### src/rtl/diferencial_pkg.sv
// Shared definitions for the differential receiver controller.
// State encoding and default timing parameters.
// Imported by the controller top and its counter sub-module.
package diferencial_pkg;

  typedef enum logic [1:0] {
    ST_OFF    = 2'd0,
    ST_IDLE   = 2'd1,
    ST_WAKE   = 2'd2,
    ST_ACTIVE = 2'd3
  } state_t;

  localparam int DEF_IDLE_TIMEOUT = 16;
  localparam int DEF_WAKE_TRANS   = 4;
  localparam int DEF_CNT_W        = 5;

endpackage

### src/rtl/diferencial_edge_cnt.sv
// Saturating event counter with synchronous clear and a limit flag.
// at_lim is combinational: high when one more increment would reach LIMIT.
// Clear has priority over increment; the count holds at all-ones.
module diferencial_edge_cnt
  import diferencial_pkg::*;
#(
  parameter int LIMIT = DEF_WAKE_TRANS,
  parameter int CNT_W = DEF_CNT_W
) (
  input  logic clk,
  input  logic rst,
  input  logic clr,
  input  logic inc,
  output logic at_lim
);

  localparam logic [CNT_W-1:0] LIM_M1 = CNT_W'(LIMIT - 1);

  logic [CNT_W-1:0] cnt;

  // Flag the cycle whose increment lands exactly on LIMIT.
  assign at_lim = (cnt == LIM_M1);

  // Count events, clearing on request and saturating instead of wrapping.
  always_ff @(posedge clk or negedge rst) begin
    if (!rst) begin
      cnt <= '0;
    end else if (clr) begin
      cnt <= '0;
    end else if (inc && (cnt != '1)) begin
      cnt <= cnt + 1'b1;
    end
  end

endmodule

### src/rtl/diferencial_rx_ctrl.sv
// Differential receiver sequencer: enable gating, wake qualification, idle tracking.
// Registered outputs; rx_data/rx_valid lag dp/dn by one cycle while ACTIVE.
// No backpressure: enb_req low forces OFF on the next edge from any state.
module diferencial_rx_ctrl
  import diferencial_pkg::*;
#(
  parameter int IDLE_TIMEOUT = DEF_IDLE_TIMEOUT,
  parameter int WAKE_TRANS   = DEF_WAKE_TRANS,
  parameter int CNT_W        = DEF_CNT_W
) (
  input  logic       clk,
  input  logic       rst,
  input  logic       enb_req,
  input  logic       dp,
  input  logic       dn,
  output logic       rx_enb,
  output logic       rx_data,
  output logic       rx_valid,
  output logic       elec_idle,
  output logic [1:0] state_o
);

  state_t state, state_nxt;
  logic   last_dp;
  logic   diff, trans;
  logic   t_inc, t_clr, t_lim;
  logic   q_inc, q_clr, q_lim;
  logic   act_hold;

  assign diff     = dp ^ dn;
  assign trans    = diff & (dp ^ last_dp);
  assign state_o  = state;
  // Serial data is only forwarded while the link stays ACTIVE across the edge.
  assign act_hold = (state == ST_ACTIVE) && (state_nxt == ST_ACTIVE);

  diferencial_edge_cnt #(.LIMIT(WAKE_TRANS), .CNT_W(CNT_W)) u_trans_cnt (
    .clk    (clk),
    .rst    (rst),
    .clr    (t_clr),
    .inc    (t_inc),
    .at_lim (t_lim)
  );

  diferencial_edge_cnt #(.LIMIT(IDLE_TIMEOUT), .CNT_W(CNT_W)) u_quiet_cnt (
    .clk    (clk),
    .rst    (rst),
    .clr    (q_clr),
    .inc    (q_inc),
    .at_lim (q_lim)
  );

  // Next-state and counter control; enb_req low overrides everything.
  always_comb begin
    state_nxt = state;
    t_inc     = 1'b0;
    t_clr     = 1'b0;
    q_inc     = 1'b0;
    q_clr     = 1'b0;
    if (!enb_req) begin
      state_nxt = ST_OFF;
      t_clr     = 1'b1;
      q_clr     = 1'b1;
    end else begin
      case (state)
        ST_OFF: begin
          state_nxt = ST_IDLE;
          t_clr     = 1'b1;
          q_clr     = 1'b1;
        end
        ST_IDLE: begin
          t_clr = 1'b1;
          q_clr = 1'b1;
          if (diff) state_nxt = ST_WAKE;
        end
        ST_WAKE: begin
          q_clr = 1'b1;
          if (!diff) begin
            state_nxt = ST_IDLE;
            t_clr     = 1'b1;
          end else if (trans) begin
            t_inc = 1'b1;
            if (t_lim) begin
              state_nxt = ST_ACTIVE;
              t_clr     = 1'b1;
            end
          end
        end
        ST_ACTIVE: begin
          t_clr = 1'b1;
          if (trans) begin
            // A transition always restarts the quiet window, even on the timeout cycle.
            q_clr = 1'b1;
          end else begin
            q_inc = 1'b1;
            if (q_lim) begin
              state_nxt = ST_IDLE;
              q_clr     = 1'b1;
            end
          end
        end
        default: begin
          state_nxt = ST_OFF;
          t_clr     = 1'b1;
          q_clr     = 1'b1;
        end
      endcase
    end
  end

  // State, last differential level and registered outputs derived from the next state.
  always_ff @(posedge clk or negedge rst) begin
    if (!rst) begin
      state     <= ST_OFF;
      last_dp   <= 1'b0;
      rx_enb    <= 1'b0;
      rx_data   <= 1'b0;
      rx_valid  <= 1'b0;
      elec_idle <= 1'b1;
    end else begin
      state     <= state_nxt;
      if (diff) last_dp <= dp;
      rx_enb    <= (state_nxt != ST_OFF);
      elec_idle <= (state_nxt != ST_ACTIVE);
      rx_valid  <= act_hold & diff;
      rx_data   <= act_hold & dp;
    end
  end

endmodule

### config.mk
export PLATFORM = ihp-sg13g2
export DESIGN_NAME = diferencial_rx_ctrl
export DESIGN_NICKNAME = d
export VERILOG_FILES = /design/src/rtl/diferencial_pkg.sv /design/src/rtl/diferencial_edge_cnt.sv /design/src/rtl/diferencial_rx_ctrl.sv
export SDC_FILE = /design/constraint.sdc
export NUM_CORES = 1
export LEC_CHECK = 0
export BUFFER_PORTS_ARGS = -buffer_cell sg13g2_buf_2
export CAP_MARGIN = 20
export CORE_MARGIN = 20
export CORE_UTILIZATION = 34
export DETAILED_ROUTE_END_ITERATION = 8
export GPL_TIMING_DRIVEN = 0
export PLACE_DENSITY = 0.63
export REMOVE_ABC_BUFFERS = 1
export SETUP_SLACK_MARGIN = 0.1
export SYNTH_ARGS = -nofsm -noshare
export SYNTH_HDL_FRONTEND = slang
export SYNTH_HIERARCHICAL = 1
export SYNTH_SLANG_ARGS = --single-unit
### constraint.sdc
create_clock -name clk -period 1.2 [get_ports clk]
set_input_delay 0.18 -clock clk [delete_from_list [all_inputs] [get_ports clk]]
set_output_delay 0.18 -clock clk [all_outputs]
set_load 0.02 [all_outputs]
* Word level (Yosys, flattened, before mapping)
Cells that the tools add are included.
Word-level totals: bits in registers 17, output and inout bits 6, logic and storage cells 61
Operators by class: $add $sub $neg 2, equality and inequality tests 9, mux-type cells 28, bitwise gates (word level) 5, reduce and logical (&&, ||, !) cells 9
Operator list (count):
- 5-bit two-way mux | 4
- 1-bit two-way mux | 14
- 2-bit two-way mux | 7
- 5-bit by 1-bit adder with 5-bit output (second input constant) | 2
- 5-bit != test (second input constant) | 2
- 2-bit one-hot mux with 4 select lines | 1
- 2-bit == test (second input constant) | 3
- 2-bit nonzero test | 3
- 3-bit OR reduction | 2
- 5-bit by 2-bit == test with 1-bit output (second input constant) | 1
- 5-bit by 4-bit == test with 1-bit output (second input constant) | 1
- 1-bit one-hot mux with 2 select lines | 2
- 1-bit bitwise AND | 3
- 1-bit logical AND | 3
- 2-bit by 1-bit == test with 1-bit output (second input constant) | 1
- 2-bit zero test | 1
- 2-bit != test (second input constant) | 1
- 1-bit XOR | 2

* Logic depth before layout (Yosys ltp)
depth in word-level cells 9, depth in mapped cells 7

* Modules after synthesis
The synthesis kept the hierarchy.
Modules (own cells, without submodules):
- diferencial_rx_ctrl | instances 1, cells each 49, area each 714.8 sq um
- diferencial_edge_cnt (u_quiet_cnt) | instances 1, cells each 29, area each 457.2 sq um
- diferencial_edge_cnt (u_trans_cnt) | instances 1, cells each 27, area each 446.3 sq um

* Worst setup path after synthesis
Ideal clock, no wire load.
path type register -> register, start point register last_dp, end point register u_trans_cnt.cnt[3], setup time 0.123 ns, arrival time 1.036 ns, required time 1.077 ns, slack 0.040 ns, cell stages (with the launch flop) 8, path buffers 0, cells stage by stage dfrbpq_1 > and2_1 > mux2_2 > inv_1 > nor3_1 > nand4_1 > nor3_1 > nor3_2
On the way: longest elaborated chain between the ends 8
Ends and longest elaborated chain:
- start, declared | RTL line diferencial_rx_ctrl.sv:24 | logic last_dp;
- start signal, assigned | RTL line diferencial_rx_ctrl.sv:121 | if (diff) last_dp <= dp;
- 1-bit XOR | RTL line diferencial_rx_ctrl.sv:31 | assign trans = diff & (dp ^ last_dp);
- 1-bit bitwise AND | RTL line diferencial_rx_ctrl.sv:31
- 1-bit two-way mux | RTL line diferencial_rx_ctrl.sv:80 | end else if (trans) begin
- 1-bit two-way mux | RTL line diferencial_rx_ctrl.sv:77 | if (!diff) begin
- 1-bit two-way mux | RTL line diferencial_rx_ctrl.sv:64 | case (state)
- 1-bit two-way mux | RTL line diferencial_rx_ctrl.sv:59 | if (!enb_req) begin
- net t_inc | RTL line diferencial_rx_ctrl.sv:26 | logic t_inc, t_clr, t_lim;
- 1-bit logical AND | RTL line diferencial_edge_cnt.sv:30 | end else if (inc && (cnt != '1)) begin
- 2-bit nonzero test (no line)
- end signal, assigned | RTL line diferencial_edge_cnt.sv:31 | cnt <= cnt + 1'b1;
- end, declared | RTL line diferencial_edge_cnt.sv:19 | logic [CNT_W-1:0] cnt;
The timed path passes the listed nets, and every way through them passes these cells. A chain may end at the register's enable or synchronous reset.

* Worst setup path in the final report
Ends and elaborated chain as after synthesis.

==> results.md <==
- The detailed-routing iteration count for the pre-antenna-repair pass is 4.
- TritonCTS built the clock tree.
- The clock-pin slew reported for the worst setup and hold paths after clock tree synthesis is roughly 0.06 ns.
- The mean instance size in the synthesized netlist is 15.41 µm².
- In this run the static leakage power is 164.8 nW.
- The run finished with clean final reports.
- The longest clock path from root to sink contains 2 buffers.
- The finished cells cover roughly 1900 µm².
- The worst-case IR drop observed on VDD is roughly 4.0 mV.
- Dividing the detail-routed wire length by the instance count gives approximately 22 µm.
- The site row count is 17.
- The worst setup path is of the reg2reg kind.
- The hold violation count in the final report was 0.
- Max-cap violations in this run came to 0.
- By area, the combinational part of the netlist is dominated by simple AND/OR/NAND/NOR gates.
- The number of clock sinks is 17.
- The count of buffers inserted at the top-level ports is 10.
- For this block, the routed nets add up to 2.829 mm of wire.
- The effective utilization at floorplan is a little under two fifths.
- The synthesized netlist contains 22 unique library cells.
- The synthesized instance count is 105.
- Of the available clock period, the critical path in the final layout requires 93.36%.
- The max-slew violation count is 0.
- Setup violations remaining at the end of the flow were counted as 0.
- The maximum number of pins on one net before global-route repair is 9.
- The routability-driven placement congestion ratio is between 0.5 and 0.6.
- The net count of the finished layout is between 100 and 150.
- Setup slack on the critical path of the routed design comes to roughly 0.080 ns.
- The relative area change from synthesis to final layout is 16.70%.
- The first global-routing pass estimated 4.370 mm of wire.
- In the routed design, unresolved DRC markers number 0.
- The initial antenna violation count is 0.
- The area of the core is around 4400 µm².
- Headroom to the max-slew limit came out at about nine tenths.
- The floorplan step set the die height to approximately 110 µm.
- At the worst endpoint, the required time is between 1 and 1.5 ns.
- Setup repair after global routing could not meet its margin everywhere.
- The tapcell count is 0.
- The insertion delay to the later sink of the worst-skew pair is roughly 0.19 ns.
- The synthesized-area fraction occupied by and/or/nand/nor cells is between 30 and 40%.
- At the pin with the least slew margin, the transition time is 0.2284 ns.
- The count of pins on the block boundary is 11.
- The clock tree root buffer cell is sg13g2_buf_2.
- In this run the cell area of the synthesized design comes to about 1600 µm².
- The proportion of layout cells with a drive suffix above 1 is 26.72%.
- In the synthesized netlist, mux cells make up around 1.2% of the area.
- The via count of the first global-routing pass is 800.
- The die area is about 12000 µm².
- The critical path data arrival time is ~1.2 ns.
- The CTS buffer count is 5.
- The min-delay analysis places its worst path in the category in2reg.
- Summing the areas of all xor and xnor instances in the mapped netlist gives 0% of the synthesized area.
- The Yosys step of the flow raised 5 warnings.
- Walking the worst path, the cells encountered are and2_1 > mux2_2 > inv_2 > nor3_2 > nand4_1 > buf_1 > and2_1 > nor3_2.
- The slowest stage cell on the critical path is sg13g2_dfrbpq_2.
- Timing analysis after detailed placement gives a worst setup slack of -0.1539 ns.
- 0 antenna diodes ended up in the layout.
- Static timing analysis puts the maximum clock frequency at 892.6 MHz.
- The synthesized flop and latch total is 17.
- The length of routed Metal3 wiring is roughly 1.2 mm.
- The detailed router placed 806 vias in this run.
- STA classifies the critical path endpoint as a register.
- The max-fanout violation count came to 0.
- After detailed placement, the total cell area comes to ~1700 µm².
- The die is around 110 µm wide.
- The final period demand of the worst path is roughly 1.1 ns.
- The first routing iteration left between 50 and 60 violations.
- After detailed routing, the wire length on Metal2 is around 1.6 mm.
- The share of the Yosys chip area taken by registers is between 50% and 60%.
- The startpoint type of the worst setup path is a register.
- The maximum level of the CTS H-tree is 2.
- The areal power density over the cells is between 500 and 600 nW/µm².
- Across the routed clock network, the largest skew measured is between 0.005 and 0.006 ns.
- The residual antenna-violating net count after detailed routing is 0.
- The all-layer global routing usage is 3.319%.
- Summing the areas of all compound-gate instances in the mapped netlist gives 10.09% of the synthesized area.
- On the worst path, the slowest cell contributes a delay of approximately 0.21 ns.
- The total overflow reported by the global router is 0.
- The maximum fanout count along the critical path is 4.
- Dividing the detail-routed via count by the number of cells gives a little over 6.
- Once detailed placement completed, the half-perimeter wirelength came to between 1.5 and 2 mm.
- In the detailed route, the total length drawn on Metal4 is ~60 µm.
[cell type report]
cell class / instances / area [µm²]
Timing Repair Buffer: 18 / 150.6
Inverter: 12 / 67.13
Sequential cell: 17 / 836.4
Clock buffer: 5 / 45.36
Multi-Input combinational cell: 76 / 772.9
Clock inverter: 3 / 16.33
Fill cell: 274 / 2522
[cell usage in the layout (no fill, tap or decap)]
master	Yosys	layout
sg13g2_a21oi_1	9	9
sg13g2_a221oi_1	1	1
sg13g2_a22oi_1	2	2
sg13g2_and2_1	5	4
sg13g2_and2_2	0	1
sg13g2_and3_1	3	3
sg13g2_and4_1	1	1
sg13g2_buf_1	0	7
sg13g2_buf_2	0	16
sg13g2_dfrbpq_1	17	15
sg13g2_dfrbpq_2	0	2
sg13g2_inv_1	12	14
sg13g2_inv_2	0	1
sg13g2_mux2_2	1	1
sg13g2_nand2_1	11	9
sg13g2_nand2_2	0	2
sg13g2_nand2b_1	1	1
sg13g2_nand3_1	3	3
sg13g2_nand4_1	4	4
sg13g2_nor2_1	8	5
sg13g2_nor2_2	1	4
sg13g2_nor2b_1	5	5
sg13g2_nor2b_2	3	3
sg13g2_nor3_1	10	7
sg13g2_nor3_2	1	4
sg13g2_nor4_2	0	1
sg13g2_o21ai_1	5	5
sg13g2_or2_1	1	1
[timing repair]
action,in CTS,in global routing
resized for setup,3,11
pin swaps,3,5
setup buffers,4,2
setup endpoints to repair,6,8
hold buffers,0,0
[worst paths after layout]
check,start,endpoint,slack [ns],depth (start not counted)
setup / recovery,last_dp$_DFFE_PN0P_,u_trans_cnt/cnt[3]$_DFFE_PN0P_,0.08,8
hold / removal,enb_req,rx_enb$_DFF_PN0_,0.12,1
setup reg to reg,last_dp$_DFFE_PN0P_,u_trans_cnt/cnt[3]$_DFFE_PN0P_,0.08,8
hold reg to reg,u_trans_cnt/cnt[1]$_DFFE_PN0P_,u_trans_cnt/cnt[1]$_DFFE_PN0P_,0.34,2
max in group asynchronous,rst,elec_idle$_DFF_PN1_,0.74,2
min in group asynchronous,rst,u_trans_cnt/cnt[2]$_DFFE_PN0P_,0.17,1
[worst max-delay path, delay by kind of cell (launching register included)]
family        cells  cell delay (ns)
buf+inv           2             0.15
flops             1             0.21
mux               1             0.13
simple gates      5             0.50
[per-layer routing]
metal	global-route usage [%]	vias up	part of all wire (%)
Metal5	0	-	0
Metal2	8.286	363	55
Metal1	-	424	-
Metal3	5.354	19	43
Metal4	0	0	2.1
[where the power goes]
group          internal, mW  switching [mW]
registers             0.776         0.00870
clock network        0.0902           0.129
logic                0.0322          0.0448
total                 0.898           0.182
[synthesized netlist by cell type]
| cell type | count | share of area, % |
|---|---|---|
| sg13g2_nor2b_2 | 3 | 2.4 |
| sg13g2_o21ai_1 | 5 | 2.8 |
| sg13g2_a221oi_1 | 1 | 0.90 |
| sg13g2_and4_1 | 1 | 0.90 |
| sg13g2_mux2_2 | 1 | 1.2 |
| sg13g2_nand2_1 | 11 | 4.9 |
| sg13g2_dfrbpq_1 | 17 | 51 |
| sg13g2_nand2b_1 | 1 | 0.56 |
| sg13g2_nor4_1 | 1 | 0.67 |
| sg13g2_nor3_1 | 10 | 5.6 |
| sg13g2_nor2_1 | 8 | 3.6 |
| sg13g2_and3_1 | 3 | 2.4 |
| sg13g2_nor3_2 | 1 | 1.0 |
| sg13g2_a21oi_1 | 9 | 5.0 |
| sg13g2_nor2_2 | 1 | 0.67 |
| sg13g2_a22oi_1 | 2 | 1.3 |
| sg13g2_inv_1 | 12 | 4.0 |
| sg13g2_and2_1 | 5 | 2.8 |
| sg13g2_or2_1 | 1 | 0.56 |
| sg13g2_nand4_1 | 4 | 2.7 |
| sg13g2_nor2b_1 | 5 | 2.8 |
| sg13g2_nand3_1 | 3 | 1.7 |
[cells by family after synthesis]
group / count (synthesis)
muxes: 1
buffers and inverters: 12
and+or+nand+nor: 58
DFF: 17
AOI/OAI and AO/OA: 17
[per-stage QoR]
step | utilization (%) | instances | total power [mW] | hold slack [ns] | setup TNS [ns]
after CTS | 41.51 | 129 | 1.086 | 0.1014 | 0
final | 42.82 | 131 | 1.081 | 0.1202 | 0
after detailed placement | 39.08 | 117 | 0.8655 | 0.3048 | -0.3933
after global placement | 38.75 | 115 | 0.8618 | 0.3026 | -0.2833
after floorplan | - | 105 | 0.8340 | 0.2122 | 0
after global routing | 42.82 | 131 | 1.119 | 0.09900 | 0
[registers in the layout (all words and copies together) (netlist names)]
register / count
rx_valid: 1
state_o: 2
u_trans_cnt/cnt: 5
elec_idle: 1
rx_data: 1
rx_enb: 1
last_dp: 1
u_quiet_cnt/cnt: 5
No activity file was read; power rests on OpenSTA's default activity.
